## src/rtl/inport_pkg.sv

```systemverilog
// rtl/inport_pkg.sv - shared width helpers and mode constants for the input port bank
package inport_pkg;

    localparam int MODE_FIFO  = 0;
    localparam int MODE_LATCH = 1;

    function automatic int clog2(input int value);
        int r;
        r = 0;
        while ((1 << r) < value) begin
            r = r + 1;
        end
        return r;
    endfunction

    function automatic int ptr_width(input int depth);
        return (clog2(depth) < 1) ? 1 : clog2(depth);
    endfunction

    function automatic int cnt_width(input int depth);
        return clog2(depth) + 1;
    endfunction

    function automatic int sel_width(input int channels);
        return (channels > 1) ? clog2(channels) : 1;
    endfunction

endpackage

```

## src/rtl/inport_chan.sv

```systemverilog
// rtl/inport_chan.sv - one input channel: strobe synchroniser, edge detect, FIFO/latch storage, sticky flags
module inport_chan
    import inport_pkg::*;
#(
    parameter int WIDTH = 32,
    parameter int DEPTH = 4,
    parameter int LATCH = MODE_FIFO
) (
    input  logic                        clk_i,
    input  logic                        rst_ni,
    input  logic                        strobe_i,
    input  logic [WIDTH-1:0]            data_i,
    input  logic                        pop_i,
    input  logic                        flag_clr_i,
    output logic [WIDTH-1:0]            head_o,
    output logic [cnt_width(DEPTH)-1:0] count_o,
    output logic                        empty_o,
    output logic                        full_o,
    output logic                        overflow_o,
    output logic                        underflow_o
);
    localparam int PW = ptr_width(DEPTH);
    localparam int CW = cnt_width(DEPTH);

    logic [2:0]       sync_q;
    logic             push_q;
    logic [WIDTH-1:0] mem_q [DEPTH];
    logic [PW-1:0]    rd_ptr_q, rd_ptr_d;
    logic [PW-1:0]    wr_ptr_q, wr_ptr_d;
    logic [CW-1:0]    cnt_q, cnt_d;
    logic             ovf_q, ovf_d;
    logic             udf_q, udf_d;
    logic             is_empty, is_full, do_push, do_pop;

    // Push is registered so data_in is captured one edge after the detected rise.
    always_ff @(posedge clk_i or negedge rst_ni) begin
        if (!rst_ni) begin
            sync_q   <= '0;
            push_q   <= 1'b0;
            rd_ptr_q <= '0;
            wr_ptr_q <= '0;
            cnt_q    <= '0;
            ovf_q    <= 1'b0;
            udf_q    <= 1'b0;
        end else begin
            sync_q   <= {sync_q[1:0], strobe_i};
            push_q   <= sync_q[1] & ~sync_q[2];
            rd_ptr_q <= rd_ptr_d;
            wr_ptr_q <= wr_ptr_d;
            cnt_q    <= cnt_d;
            ovf_q    <= ovf_d;
            udf_q    <= udf_d;
        end
    end

    always_ff @(posedge clk_i) begin
        if (do_push) begin
            mem_q[wr_ptr_q] <= data_i;
        end
    end

    always_comb begin
        is_empty = (cnt_q == '0);
        is_full  = (LATCH == MODE_LATCH) ? !is_empty : (cnt_q == CW'(DEPTH));
        rd_ptr_d = rd_ptr_q;
        wr_ptr_d = wr_ptr_q;
        cnt_d    = cnt_q;
        if (LATCH == MODE_LATCH) begin
            // Latch mode keeps a single word at slot 0 and never consumes it.
            do_pop  = 1'b0;
            do_push = push_q;
            if (do_push) begin
                cnt_d = CW'(1);
            end
        end else begin
            do_pop  = pop_i && !is_empty;
            do_push = push_q && (!is_full || do_pop);
            if (do_push) begin
                wr_ptr_d = wr_ptr_q + 1'b1;
            end
            if (do_pop) begin
                rd_ptr_d = rd_ptr_q + 1'b1;
            end
            if (do_push && !do_pop) begin
                cnt_d = cnt_q + 1'b1;
            end else if (do_pop && !do_push) begin
                cnt_d = cnt_q - 1'b1;
            end
        end
        // A new event in the same cycle as flag_clr wins.
        ovf_d = (ovf_q & ~flag_clr_i) | (push_q & ~do_push);
        udf_d = (udf_q & ~flag_clr_i) | (pop_i & is_empty);
    end

    assign head_o      = is_empty ? '0 : mem_q[rd_ptr_q];
    assign count_o     = cnt_q;
    assign empty_o     = is_empty;
    assign full_o      = is_full;
    assign overflow_o  = ovf_q;
    assign underflow_o = udf_q;

endmodule

```

## src/rtl/inport_bank.sv

```systemverilog
// rtl/inport_bank.sv - multi-channel strobe-loaded input port with per-channel FIFOs and status
module inport_bank
    import inport_pkg::*;
#(
    parameter int WIDTH    = 32,
    parameter int DEPTH    = 4,
    parameter int CHANNELS = 2,
    parameter int LATCH    = MODE_FIFO
) (
    input  logic                          clk,
    input  logic                          clr,
    input  logic [CHANNELS-1:0]           strobe,
    input  logic [CHANNELS*WIDTH-1:0]     data_in,
    input  logic [sel_width(CHANNELS)-1:0] sel,
    input  logic                          InPortOut,
    input  logic                          flag_clr,
    output logic [WIDTH-1:0]              bus_out,
    output logic [cnt_width(DEPTH)-1:0]   count,
    output logic [CHANNELS-1:0]           empty,
    output logic [CHANNELS-1:0]           full,
    output logic [CHANNELS-1:0]           overflow,
    output logic [CHANNELS-1:0]           underflow
);
    localparam int CW = cnt_width(DEPTH);
    localparam int SW = sel_width(CHANNELS);

    logic [WIDTH-1:0] head [CHANNELS];
    logic [CW-1:0]    cnt  [CHANNELS];

    // Out-of-range sel matches no channel, so it reads zero and pops nothing.
    always_comb begin
        bus_out = '0;
        count   = '0;
        for (int c = 0; c < CHANNELS; c++) begin
            if (sel == SW'(c)) begin
                bus_out = head[c];
                count   = cnt[c];
            end
        end
    end

    for (genvar c = 0; c < CHANNELS; c++) begin : g_chan
        inport_chan #(
            .WIDTH (WIDTH),
            .DEPTH (DEPTH),
            .LATCH (LATCH)
        ) u_chan (
            .clk_i       (clk),
            .rst_ni      (clr),
            .strobe_i    (strobe[c]),
            .data_i      (data_in[c*WIDTH +: WIDTH]),
            .pop_i       (InPortOut && (sel == SW'(c))),
            .flag_clr_i  (flag_clr && (sel == SW'(c))),
            .head_o      (head[c]),
            .count_o     (cnt[c]),
            .empty_o     (empty[c]),
            .full_o      (full[c]),
            .overflow_o  (overflow[c]),
            .underflow_o (underflow[c])
        );
    end

endmodule

```

## config.mk

```make
export PLATFORM = ihp-sg13g2
export DESIGN_NAME = inport_bank
export DESIGN_NICKNAME = d
export VERILOG_FILES = /design/src/rtl/inport_pkg.sv /design/src/rtl/inport_chan.sv /design/src/rtl/inport_bank.sv
export SDC_FILE = /design/constraint.sdc
export NUM_CORES = 1
export LEC_CHECK = 0
export BUFFER_PORTS_ARGS = -buffer_cell sg13g2_buf_2
export CAP_MARGIN = 20
export CORE_ASPECT_RATIO = 1.25
export CORE_MARGIN = 20
export CORE_UTILIZATION = 59
export DETAILED_ROUTE_END_ITERATION = 16
export HOLD_SLACK_MARGIN = 0.15
export PLACE_DENSITY_LB_ADDON = 0.3
export SLEW_MARGIN = 10
export SYNTH_ARGS = -nofsm -noshare
export SYNTH_HDL_FRONTEND = slang
export SYNTH_HIERARCHICAL = 1
export SYNTH_SLANG_ARGS = --single-unit
```

## constraint.sdc

```tcl
create_clock -name clk -period 1.5 [get_ports clk]
set_clock_uncertainty 0.05 [all_clocks]
set_input_delay 0.075 -clock clk [delete_from_list [all_inputs] [get_ports clk]]
set_output_delay 0.075 -clock clk [all_outputs]
set_load 0.01 [all_outputs]
```

==> flow_results.xml, run 1 <==
<?xml version="1.0" encoding="UTF-8"?>
<metrics>
  <group name="status">
    <metric name="outcome" unit="">finished clean</metric>
  </group>
  <group name="placement">
    <metric name="io_buffers" unit="">113</metric>
    <metric name="globalplace.congestion" unit="">0.534</metric>
    <metric name="dp_hpwl" unit="microns">31600</metric>
    <metric name="placed_area" unit="sq um">27100</metric>
  </group>
  <group name="pwr">
    <metric name="power_leakage" unit="nW">885</metric>
    <metric name="power" unit="mW">33.3</metric>
    <metric name="power.sequential.fraction" unit="%">49.5</metric>
    <metric name="internal-power" unit="mW">26.0</metric>
    <metric name="part_of_the_total_power_dissipated_in_combinational_logic" unit="%">30.7</metric>
    <metric name="power_switching_share" unit="%">21.9</metric>
    <metric name="power.net_switching" unit="mW">7.30</metric>
    <metric name="pwr_density_cell" unit="nW/um^2">1090</metric>
    <metric name="share_clk_of_total_power" unit="%">19.7</metric>
    <metric name="ir_worst_vdd" unit="mV">21.9</metric>
  </group>
  <group name="sta">
    <metric name="max_freq" unit="MHz">697</metric>
    <metric name="grt_setup_unrepaired" unit="">yes</metric>
    <metric name="drv_fanout" unit="">0</metric>
    <metric name="finalWorstPathRequiredPeriod" unit="ps">1440</metric>
    <metric name="hold_violations" unit="">0</metric>
    <metric name="finalMaxSlewViolations" unit="">0</metric>
    <metric name="setup-violations-final" unit="">0</metric>
    <metric name="max-slew-margin-rel" unit="%">89.5</metric>
    <metric name="max_slew.worst_pin.slew" unit="ps">263</metric>
    <metric name="timing.final.crit_share" unit="%">95.7</metric>
    <metric name="accumulated_negative_setup_slack" unit="ps">0</metric>
  </group>
  <group name="yosys">
    <metric name="post_synth_inst_count" unit="">869</metric>
    <metric name="synth-seq-area-share" unit="%">57.1</metric>
    <metric name="synth_top_cells_by_area" unit="">sg13g2_dfrbpq_1 57%, sg13g2_mux2_1 21%, sg13g2_mux4_1 10%</metric>
    <metric name="most_used_standard_cells_in_the_synthesized_netlist" unit="">282 x sg13g2_dfrbpq_1, 282 x sg13g2_mux2_1, 74 x sg13g2_nor2b_1, 64 x sg13g2_mux4_1, 26 x sg13g2_buf_8</metric>
    <metric name="synth-seq-cells" unit="">282</metric>
    <metric name="cell_area_after_synthesis" unit="sq um">24200</metric>
    <metric name="syn_avg_cell_area" unit="sq um">27.8</metric>
    <metric name="yosys_warnings" unit="">5</metric>
    <metric name="yosys.area.top_type" unit="">sg13g2_dfrbpq_1</metric>
    <metric name="netlist.area_leader.share" unit="%">57.1</metric>
    <metric name="yosys_most_used_dff" unit="">sg13g2_dfrbpq_1</metric>
    <metric name="post_synth_num_cell_types" unit="">30</metric>
  </group>
  <group name="critical_path">
    <metric name="crit_fanout" unit="">8</metric>
    <metric name="rr_worst_depth" unit="">5</metric>
    <metric name="crit_path_start" unit="">sel</metric>
    <metric name="worst-r2r-setup-slack" unit="ps">150</metric>
    <metric name="critPathRequiredTime" unit="ps">1630</metric>
    <metric name="worst_r2r_startpoint" unit="">g_chan[1].u_chan/count_o[2]</metric>
    <metric name="cp.arrival" unit="ps">1560</metric>
    <metric name="setup.worst_path.class" unit="">in -&gt; reg</metric>
    <metric name="element_type_at_the_critical_path_end" unit="">register</metric>
    <metric name="startpoint_types" unit="">primary input</metric>
    <metric name="worst_r2r_endpoint" unit="">g_chan[1].u_chan/mem_q[0][30]</metric>
  </group>
  <group name="cells_and_area">
    <metric name="share_of_post_route_cells_with_drive_strength_above_1" unit="%">17.9</metric>
    <metric name="postLayoutCellArea" unit="sq um">30600</metric>
    <metric name="area_growth_syn_to_layout" unit="%">26.7</metric>
    <metric name="number_of_diodes" unit="">0</metric>
    <metric name="final_util" unit="%">76.1</metric>
    <metric name="finish.net_count" unit="">1468</metric>
  </group>
  <group name="clock_tree">
    <metric name="cts_tree" unit="">built</metric>
    <metric name="cts_made_buffers" unit="">45</metric>
    <metric name="cts.clk_slew.worst_paths" unit="ps">30</metric>
    <metric name="insertion_delay" unit="ps">300</metric>
    <metric name="numClockSinks" unit="">282</metric>
    <metric name="cts_buffer_depth" unit="">3</metric>
    <metric name="htreeDepth" unit="">3</metric>
    <metric name="cts_root_buffer" unit="">sg13g2_buf_8</metric>
  </group>
  <group name="floorplan">
    <metric name="die-area" unit="sq um">58900</metric>
    <metric name="placeableCoreArea" unit="sq um">40300</metric>
    <metric name="die_x" unit="microns">221</metric>
    <metric name="initial_utilization" unit="%">60.1</metric>
    <metric name="placementRows" unit="">59</metric>
    <metric name="tap-cell-count" unit="">0</metric>
    <metric name="die_y" unit="microns">266</metric>
    <metric name="design.portCount" unit="">114</metric>
  </group>
  <group name="grt">
    <metric name="global_route_wire_length_before_repair" unit="microns">64500</metric>
    <metric name="antenna_found_initial" unit="">0</metric>
    <metric name="grt_start_max_net_pins" unit="">9</metric>
    <metric name="overflow" unit="">0</metric>
    <metric name="first_global_vias" unit="">8927</metric>
    <metric name="grt.total_usage" unit="%">9.59</metric>
  </group>
  <group name="routing">
    <metric name="vias_cell" unit="">5.67</metric>
    <metric name="drt-total-wl" unit="microns">42300</metric>
    <metric name="detail_route.iter0.violations" unit="">299</metric>
    <metric name="num_vias" unit="">7935</metric>
    <metric name="route.detailed.drc" unit="">0</metric>
    <metric name="wire_per_inst" unit="microns">30.2</metric>
    <metric name="ant_nets" unit="">0</metric>
    <metric name="detailedRoute.firstPassIterationCount" unit="">4</metric>
  </group>
  <group name="hold_path">
    <metric name="min-delay-start" unit="">g_chan[0].u_chan/sync_q[1]</metric>
    <metric name="hold_class" unit="">reg -&gt; reg</metric>
    <metric name="hold_path_depth" unit="">0</metric>
    <metric name="hold_path_sink" unit="">g_chan[0].u_chan/sync_q[2]</metric>
  </group>
  <group name="run">
    <metric name="maxcap_violations" unit="">0</metric>
  </group>
</metrics>
stage by stage:
step / setup WS, ps / hold WS [ps] / cells
after floorplan: 308 / 57.2 / 1123
after global placement: 147 / 116 / 1274
after detailed placement: 123 / 116 / 1274
after CTS: -4.34 / 158 / 1397
after global routing: -17.7 / 163 / 1400
final: 64.8 / 159 / 1400
routing by layer:
layer   GRT usage (%)  wire length, microns  up-vias
Metal3           13.8                 17400       88
Metal1              -                     -     4251
Metal2           25.6                 24000     3596
Metal4          0.288                   999        0
Metal5              0                     0        -
repair_timing:
action | 4_1_cts | 5_1_grt
hold buffers | 73 | 0
setup endpoints to repair | 30 | 36
pin swaps | 0 | 1
gates resized for setup | 19 | 24
setup buffers | 0 | 3
hold endpoints to repair | 278 | 0
critical path: stages:
cell                  delay, ps
sg13g2_buf_2                110
sg13g2_dlygate4sd3_1        430
sg13g2_nor2b_1              100
sg13g2_nor2b_2               50
sg13g2_a21oi_1              160
sg13g2_and2_1               300
sg13g2_buf_8                160
sg13g2_mux2_1               180
registers in the layout, indices dropped and copies added, names as in the netlist:
signal                     cells
g_chan.u_chan/mem_q          256
g_chan.u_chan/count_o          6
g_chan.u_chan/sync_q           6
g_chan.u_chan/rd_ptr_q         4
g_chan.u_chan/wr_ptr_q         4
g_chan.u_chan/overflow_o       2
g_chan.u_chan/push_q           2
g_chan.u_chan/underflow_o      2
placed cells by master (no fill, tap or decap), types with 6 or more instances in the layout:
cell / n
sg13g2_dfrbpq_1: 278
sg13g2_buf_16: 41
sg13g2_mux4_1: 64
sg13g2_a21oi_1: 6
sg13g2_mux2_1: 282
sg13g2_and2_1: 8
sg13g2_inv_1: 8
sg13g2_xor2_1: 6
sg13g2_nand2_1: 6
sg13g2_nor2b_2: 8
sg13g2_a22oi_1: 6
sg13g2_buf_4: 12
sg13g2_tiehi: 256
sg13g2_mux2_2: 9
sg13g2_nor2_1: 8
sg13g2_buf_1: 51
sg13g2_dlygate4sd3_1: 73
sg13g2_nor2b_1: 68
sg13g2_buf_2: 134
sg13g2_buf_8: 36
layout make-up:
class	count	area, sq um
Tie cell	256	1860
Clock buffer	50	2070
Inverter	8	43.5
Timing Repair Buffer	297	3590
Multi-Input combinational cell	507	9260
Sequential cell	282	13800
Fill cell	1457	9610
power groups by stage:
| stage | logic, mW | registers [mW] | clock network [mW] |
|---|---|---|---|
| 6_report | 10.2 | 16.5 | 6.58 |
| 5_1_grt | 10.9 | 16.8 | 6.90 |
| 4_1_cts | 10.1 | 16.5 | 6.63 |
| 3_5_place_dp | 9.78 | 16.6 | 0 |
| 3_3_place_gp | 9.61 | 16.4 | 0 |
| 2_1_floorplan | 7.40 | 16.0 | 0 |
kinds of logic (layout without fill, tap and decap cells):
logic type	after synthesis	after routing	share of synthesized area, %
XOR/XNOR	10	10	0.600
buffers and inverters	78	355	4.71
flip-flops	282	282	57.1
other	2	256	0.0600
AND/OR/NAND/NOR	126	126	4.89
multiplexers	355	355	32.0
AO/OA/AOI/OAI	16	16	0.644
worst max path at each step:
stage	endpoint	slack (ps)	cells past startpoint
after global routing	bus_out[24]	-20	5
after floorplan	g_chan[0].u_chan/mem_q[2][10]	310	9
after CTS	bus_out[2]	-4	6
after detailed placement	g_chan[1].u_chan/mem_q[0][30]	120	7
final	g_chan[0].u_chan/mem_q[3][15]	60	8
after global placement	g_chan[1].u_chan/mem_q[0][25]	150	7
Note: power is estimated with default switching activity, not from simulation.
==> run 2: changes to the inputs <==
CORE_UTILIZATION = 55   (was 59)
==> flow_results.xml, run 2 (same netlist as run 1, synthesis figures left out) <==
<?xml version="1.0" encoding="UTF-8"?>
<metrics>
  <group name="cells_and_area">
    <metric name="top_register" unit="">g_chan.u_chan/mem_q</metric>
    <metric name="layout_commonest_cell" unit="">sg13g2_mux2_1</metric>
    <metric name="postLayoutCellArea" unit="sq um">30900</metric>
    <metric name="number_of_diodes" unit="">0</metric>
    <metric name="finish.net_count" unit="">1469</metric>
    <metric name="footprint_of_the_multi_input_gates" unit="sq um">9260</metric>
    <metric name="layout.area.seq" unit="sq um">13800</metric>
    <metric name="area_growth_syn_to_layout" unit="%">27.7</metric>
    <metric name="mostFrequentLayoutCells" unit="">281 x sg13g2_mux2_1, 278 x sg13g2_dfrbpq_1, 256 x sg13g2_tiehi, 143 x sg13g2_buf_2, 74 x sg13g2_dlygate4sd3_1</metric>
    <metric name="largest_register_ff_count" unit="">256</metric>
    <metric name="share_of_post_route_cells_with_drive_strength_above_1" unit="%">19.4</metric>
    <metric name="n_fill_cell" unit="">1715</metric>
    <metric name="finalNonFillerCells" unit="">1401</metric>
  </group>
  <group name="clock_tree">
    <metric name="insertion_delay" unit="ps">310</metric>
    <metric name="htreeDepth" unit="">3</metric>
    <metric name="cts_made_buffers" unit="">45</metric>
    <metric name="numClockSinks" unit="">282</metric>
    <metric name="cts_tree" unit="">built</metric>
    <metric name="cts.clk_slew.worst_paths" unit="ps">30</metric>
    <metric name="cts_root_buffer" unit="">sg13g2_buf_8</metric>
    <metric name="cts_buffer_depth" unit="">3</metric>
  </group>
  <group name="grt">
    <metric name="grt_start_max_net_pins" unit="">9</metric>
    <metric name="first_global_vias" unit="">8839</metric>
    <metric name="antenna_found_initial" unit="">0</metric>
    <metric name="overflow" unit="">0</metric>
    <metric name="grt.total_usage" unit="%">8.81</metric>
    <metric name="global_route_wire_length_before_repair" unit="microns">63400</metric>
  </group>
  <group name="placement">
    <metric name="dp_hpwl" unit="microns">31000</metric>
    <metric name="number_of_cells_in_the_design_after_placement" unit="">1267</metric>
    <metric name="globalplace.congestion" unit="">0.540</metric>
    <metric name="placed_area" unit="sq um">27100</metric>
    <metric name="io_buffers" unit="">113</metric>
  </group>
  <group name="status">
    <metric name="outcome" unit="">finished clean</metric>
  </group>
  <group name="routing">
    <metric name="detailedRoute.firstPassIterationCount" unit="">4</metric>
    <metric name="ant_nets" unit="">0</metric>
    <metric name="vias_cell" unit="">5.61</metric>
    <metric name="detail_route.iter0.violations" unit="">271</metric>
    <metric name="wire_per_inst" unit="microns">29.9</metric>
    <metric name="route.detailed.drc" unit="">0</metric>
    <metric name="num_vias" unit="">7860</metric>
    <metric name="drt-total-wl" unit="microns">42000</metric>
  </group>
  <group name="floorplan">
    <metric name="placementRows" unit="">61</metric>
    <metric name="initial_utilization" unit="%">56.0</metric>
    <metric name="die-area" unit="sq um">62500</metric>
    <metric name="design.portCount" unit="">114</metric>
    <metric name="die_y" unit="microns">274</metric>
    <metric name="placeableCoreArea" unit="sq um">43200</metric>
    <metric name="tap-cell-count" unit="">0</metric>
    <metric name="die_x" unit="microns">228</metric>
  </group>
  <group name="run">
    <metric name="maxcap_violations" unit="">0</metric>
  </group>
  <group name="pwr">
    <metric name="power_leakage" unit="nW">1050</metric>
    <metric name="ir_worst_vdd" unit="mV">12.7</metric>
    <metric name="pwr_density_cell" unit="nW/um^2">1090</metric>
  </group>
  <group name="sta">
    <metric name="finalWorstPathRequiredPeriod" unit="ps">1460</metric>
    <metric name="grt_setup_unrepaired" unit="">yes</metric>
    <metric name="max_slew.worst_pin.slew" unit="ps">308</metric>
    <metric name="hold_violations" unit="">0</metric>
    <metric name="max_freq" unit="MHz">685</metric>
    <metric name="timing.final.crit_share" unit="%">97.3</metric>
    <metric name="max-slew-margin-rel" unit="%">87.7</metric>
    <metric name="finalMaxSlewViolations" unit="">0</metric>
    <metric name="setup-violations-final" unit="">0</metric>
    <metric name="drv_fanout" unit="">0</metric>
  </group>
  <group name="critical_path">
    <metric name="crit_fanout" unit="">7</metric>
    <metric name="setup.worst_path.class" unit="">reg -&gt; out</metric>
    <metric name="critical_path.cell_chain" unit="">buf_16, buf_2, mux4_1, nor2b_1, mux2_2, buf_8</metric>
    <metric name="cpMaxStageDelayCell" unit="">sg13g2_dfrbpq_2</metric>
    <metric name="crit_path_max_incr_delay" unit="ps">260</metric>
    <metric name="element_type_at_the_critical_path_end" unit="">primary output</metric>
    <metric name="cp.arrival" unit="ps">1330</metric>
    <metric name="startpoint_types" unit="">register</metric>
    <metric name="critPathRequiredTime" unit="ps">1370</metric>
  </group>
  <group name="hold_path">
    <metric name="hold_class" unit="">reg -&gt; reg</metric>
  </group>
</metrics>
[run 2: cell types whose count changed in the layout (fill, tap and decap cells not counted), sizes merged]
| cell | delta |
|---|---|
| dlygate4sd3 | +1 |
[run 2: report_power, final]
group          total, mW  switching, mW  internal (mW)
combinational       10.6           3.77           6.82
clock               6.59           2.20           4.39
sequential          16.5           1.37           15.2
total               33.7           7.34           26.4
[run 2: critical path: cells and delay by family (launching register included)]
family                 cells  cell delay, ps
multiplexers               2             390
buffers and inverters      3             280
flip-flops                 1             260
AND/OR/NAND/NOR            1              90
[run 2: per-stage QoR]
stage	util, %	TNS [ps]	setup WS, ps	total power, mW	hold WS [ps]
2_1_floorplan	-	0	308	23.4	57.2
3_3_place_gp	62.8	0	189	26.1	117
3_5_place_dp	62.8	0	87.9	26.3	116
4_1_cts	70.7	0	1.43	33.3	155
5_1_grt	71.5	-463	-54.3	35.1	163
6_report	71.5	0	40.2	33.7	159
[run 2: per-layer routing]
metal   part of all wire, %  up-vias  global-route usage, %  routed length [microns]
Metal1                    -     4250                      -                        -
Metal2                   58     3548                   23.2                    24200
Metal3                   41       62                   13.0                    17400
Metal4                 0.97        0                      0                      405
Metal5                    0        -                      0                        0
[run 2: final cells by class]
type	instances	area share [%]
Clock buffer	50	6.71
Inverter	8	0.141
Multi-Input combinational cell	507	30.0
Sequential cell	282	44.8
Tie cell	256	6.02
Timing Repair Buffer	298	12.4
[run 2: final timing paths]
check | slack (ps) | depth (start not counted) | start | endpoint
worst max-delay path | 40 | 6 | g_chan[0].u_chan/rd_ptr_q[0] | bus_out[2]
worst min-delay path | 160 | 0 | g_chan[1].u_chan/sync_q[1] | g_chan[1].u_chan/sync_q[2]
worst max register to register | 140 | 5 | g_chan[1].u_chan/count_o[1] | g_chan[1].u_chan/mem_q[0][18]
worst min register to register | 160 | 0 | g_chan[1].u_chan/sync_q[1] | g_chan[1].u_chan/sync_q[2]
max in group asynchronous | 790 | 3 | clr | g_chan[0].u_chan/count_o[0]
min in group asynchronous | 300 | 2 | clr | g_chan[0].u_chan/sync_q[0]
[run 2: repair_timing]
item	in CTS	in global routing
setup endpoints to repair	31	32
setup buffers	2	9
gates resized for setup	31	43
hold buffers	74	0
hold endpoints to repair	274	0
==> run 3: changes to the inputs <==
CORE_UTILIZATION = 53   (was 55)
CTS_CLUSTER_SIZE = 7   (was not set)
SLEW_MARGIN = not set   (was 10)
clock period = 1.3 ns   (was 1.5 ns; I/O delays follow)
==> flow_results.xml, run 3 (same netlist as run 1, synthesis figures left out) <==
<?xml version="1.0" encoding="UTF-8"?>
<metrics>
  <group name="floorplan">
    <metric name="placementRows" unit="">62</metric>
    <metric name="die_y" unit="microns">279</metric>
    <metric name="initial_utilization" unit="%">54.2</metric>
    <metric name="die_x" unit="microns">231</metric>
    <metric name="tap-cell-count" unit="">0</metric>
    <metric name="die-area" unit="sq um">64400</metric>
    <metric name="design.portCount" unit="">114</metric>
    <metric name="placeableCoreArea" unit="sq um">44700</metric>
  </group>
  <group name="sta">
    <metric name="max_freq" unit="MHz">692</metric>
    <metric name="max-slew-margin-rel" unit="%">90.4</metric>
    <metric name="drv_fanout" unit="">0</metric>
    <metric name="grt_setup_unrepaired" unit="">yes</metric>
    <metric name="timing.final.crit_share" unit="%">111</metric>
    <metric name="finalMaxSlewViolations" unit="">0</metric>
    <metric name="hold_violations" unit="">0</metric>
    <metric name="hold-worst-slack" unit="ps">151</metric>
    <metric name="max_slew.worst_pin.slew" unit="ps">240</metric>
    <metric name="finalWorstSetupSlack" unit="ps">-146</metric>
    <metric name="setup-violations-final" unit="">32</metric>
    <metric name="finalWorstPathRequiredPeriod" unit="ps">1450</metric>
  </group>
  <group name="clock_tree">
    <metric name="cts_tree" unit="">built</metric>
    <metric name="cts_made_buffers" unit="">50</metric>
    <metric name="cts.clk_slew.worst_paths" unit="ps">20</metric>
    <metric name="htreeDepth" unit="">3</metric>
    <metric name="numClockSinks" unit="">282</metric>
    <metric name="cts_root_buffer" unit="">sg13g2_buf_8</metric>
    <metric name="cts_buffer_depth" unit="">3</metric>
    <metric name="insertion_delay" unit="ps">320</metric>
  </group>
  <group name="routing">
    <metric name="ant_nets" unit="">0</metric>
    <metric name="wire_per_inst" unit="microns">29.9</metric>
    <metric name="drt-total-wl" unit="microns">42400</metric>
    <metric name="vias_cell" unit="">5.63</metric>
    <metric name="num_vias" unit="">7966</metric>
    <metric name="route.detailed.drc" unit="">0</metric>
    <metric name="detail_route.iter0.violations" unit="">332</metric>
    <metric name="detailedRoute.firstPassIterationCount" unit="">4</metric>
  </group>
  <group name="cells_and_area">
    <metric name="mostFrequentLayoutCells" unit="">282 x sg13g2_mux2_1, 278 x sg13g2_dfrbpq_1, 256 x sg13g2_tiehi, 128 x sg13g2_buf_2, 74 x sg13g2_dlygate4sd3_1</metric>
    <metric name="number_of_diodes" unit="">0</metric>
    <metric name="top_register" unit="">g_chan.u_chan/mem_q</metric>
    <metric name="largest_register_ff_count" unit="">256</metric>
    <metric name="postLayoutCellArea" unit="sq um">31600</metric>
    <metric name="share_of_post_route_cells_with_drive_strength_above_1" unit="%">20.6</metric>
    <metric name="layout_commonest_cell" unit="">sg13g2_mux2_1</metric>
    <metric name="finish.net_count" unit="">1480</metric>
    <metric name="area_growth_syn_to_layout" unit="%">30.7</metric>
  </group>
  <group name="critical_path">
    <metric name="critical_path.cell_chain" unit="">buf_8, buf_16, mux4_1, nor2b_1, mux2_1, buf_2</metric>
    <metric name="critPathRequiredTime" unit="ps">1190</metric>
    <metric name="setup.worst_path.class" unit="">reg -&gt; out</metric>
    <metric name="element_type_at_the_critical_path_end" unit="">primary output</metric>
    <metric name="cp.arrival" unit="ps">1330</metric>
    <metric name="crit_path_max_incr_delay" unit="ps">250</metric>
    <metric name="cpMaxStageDelayCell" unit="">sg13g2_dfrbpq_2</metric>
    <metric name="cpLargestDelayFamily" unit="">multiplexers</metric>
    <metric name="crit_fanout" unit="">6</metric>
    <metric name="cp_num_buf_inv" unit="">3</metric>
    <metric name="startpoint_types" unit="">register</metric>
  </group>
  <group name="pwr">
    <metric name="power.sequential.fraction" unit="%">47.3</metric>
    <metric name="share_clk_of_total_power" unit="%">21.5</metric>
    <metric name="pwr_density_cell" unit="nW/um^2">1270</metric>
    <metric name="power_leakage" unit="nW">1120</metric>
    <metric name="power" unit="mW">40.2</metric>
    <metric name="part_of_the_total_power_dissipated_in_combinational_logic" unit="%">31.2</metric>
    <metric name="ir_worst_vdd" unit="mV">15.9</metric>
    <metric name="internal-power" unit="mW">31.6</metric>
    <metric name="power_switching_share" unit="%">21.6</metric>
    <metric name="power.net_switching" unit="mW">8.68</metric>
  </group>
  <group name="grt">
    <metric name="overflow" unit="">0</metric>
    <metric name="global_route_wire_length_before_repair" unit="microns">64600</metric>
    <metric name="grt_start_max_net_pins" unit="">9</metric>
    <metric name="antenna_found_initial" unit="">0</metric>
    <metric name="grt.total_usage" unit="%">8.71</metric>
    <metric name="first_global_vias" unit="">8874</metric>
  </group>
  <group name="placement">
    <metric name="dp_hpwl" unit="microns">31100</metric>
    <metric name="io_buffers" unit="">113</metric>
    <metric name="placed_area" unit="sq um">27400</metric>
    <metric name="globalplace.congestion" unit="">0.548</metric>
  </group>
  <group name="run">
    <metric name="maxcap_violations" unit="">0</metric>
  </group>
  <group name="status">
    <metric name="outcome" unit="">finished with violations</metric>
    <metric name="violations" unit="">setup timing</metric>
  </group>
  <group name="hold_path">
    <metric name="hold_class" unit="">reg -&gt; reg</metric>
  </group>
</metrics>
[run 3: cell count changes in the layout (fill, tap and decap cells not counted), sizes merged]
cell  delta
buf     +14
[run 3: metal layers]
metal | wire [microns] | GRT usage (%) | vias to the layer above
Metal1 | - | - | 4281
Metal2 | 24400 | 23.3 | 3618
Metal3 | 17300 | 12.7 | 67
Metal4 | 584 | 0.0891 | 0
Metal5 | 0 | 0 | -
[run 3: what timing repair did]
item | in CTS | in global routing
endpoints found under the setup margin | 33 | 120
pin swaps | 0 | 3
hold endpoints to repair | 278 | 0
hold buffers | 74 | 0
setup buffers | 2 | 9
gates resized for setup | 42 | 26
[run 3: area by class of cell]
cell class              count  area [sq um]
flip-flops and latches    282         13800
fillers                  1788         13000
multi-input cells         507          9300
repair buffers            304          4160
clock buffers              58          2430
tie cells                 256          1860
inverters                   8          43.5
[run 3: worst paths after layout]
| path | from | to | cells after the start | slack, ps |
|---|---|---|---|---|
| max | g_chan[1].u_chan/rd_ptr_q[0] | bus_out[30] | 6 | -150 |
| min | g_chan[0].u_chan/sync_q[0] | g_chan[0].u_chan/sync_q[1] | 0 | 150 |
| max reg2reg | g_chan[1].u_chan/count_o[1] | g_chan[1].u_chan/mem_q[0][29] | 6 | 90 |
| min reg2reg | g_chan[0].u_chan/sync_q[0] | g_chan[0].u_chan/sync_q[1] | 0 | 150 |
| max in group asynchronous | clr | g_chan[0].u_chan/rd_ptr_q[0] | 3 | 560 |
| min in group asynchronous | clr | g_chan[1].u_chan/overflow_o | 2 | 330 |
[run 3: through the flow]
stage	worst slack, ps	utilization (%)	std cells	TNS (ps)
3_5_place_dp	-12.2	61.3	1272	-31.8
2_1_floorplan	114	-	1123	0
6_report	-146	70.8	1415	-3160
4_1_cts	-173	70.2	1406	-4010
5_1_grt	-228	70.8	1415	-5750
3_3_place_gp	5.77	61.3	1272	0
[run 3: worst reg2reg max path, delay by kind of cell (launching register included)]
kind,cells,stage delay [ps]
DFF,1,200
and+or+nand+nor,3,420
buffers and inverters,2,260
muxes,1,160
[run 3: power groups by stage]
| stage | clock (mW) | sequential [mW] | combinational, mW |
|---|---|---|---|
| floorplan | 0 | 18.5 | 8.53 |
| detailed placement | 0 | 19.1 | 11.5 |
| global placement | 0 | 19.0 | 11.4 |
| global route | 9.02 | 19.4 | 13.4 |
| CTS | 8.72 | 19.1 | 12.2 |
| finish | 8.64 | 19.0 | 12.6 |
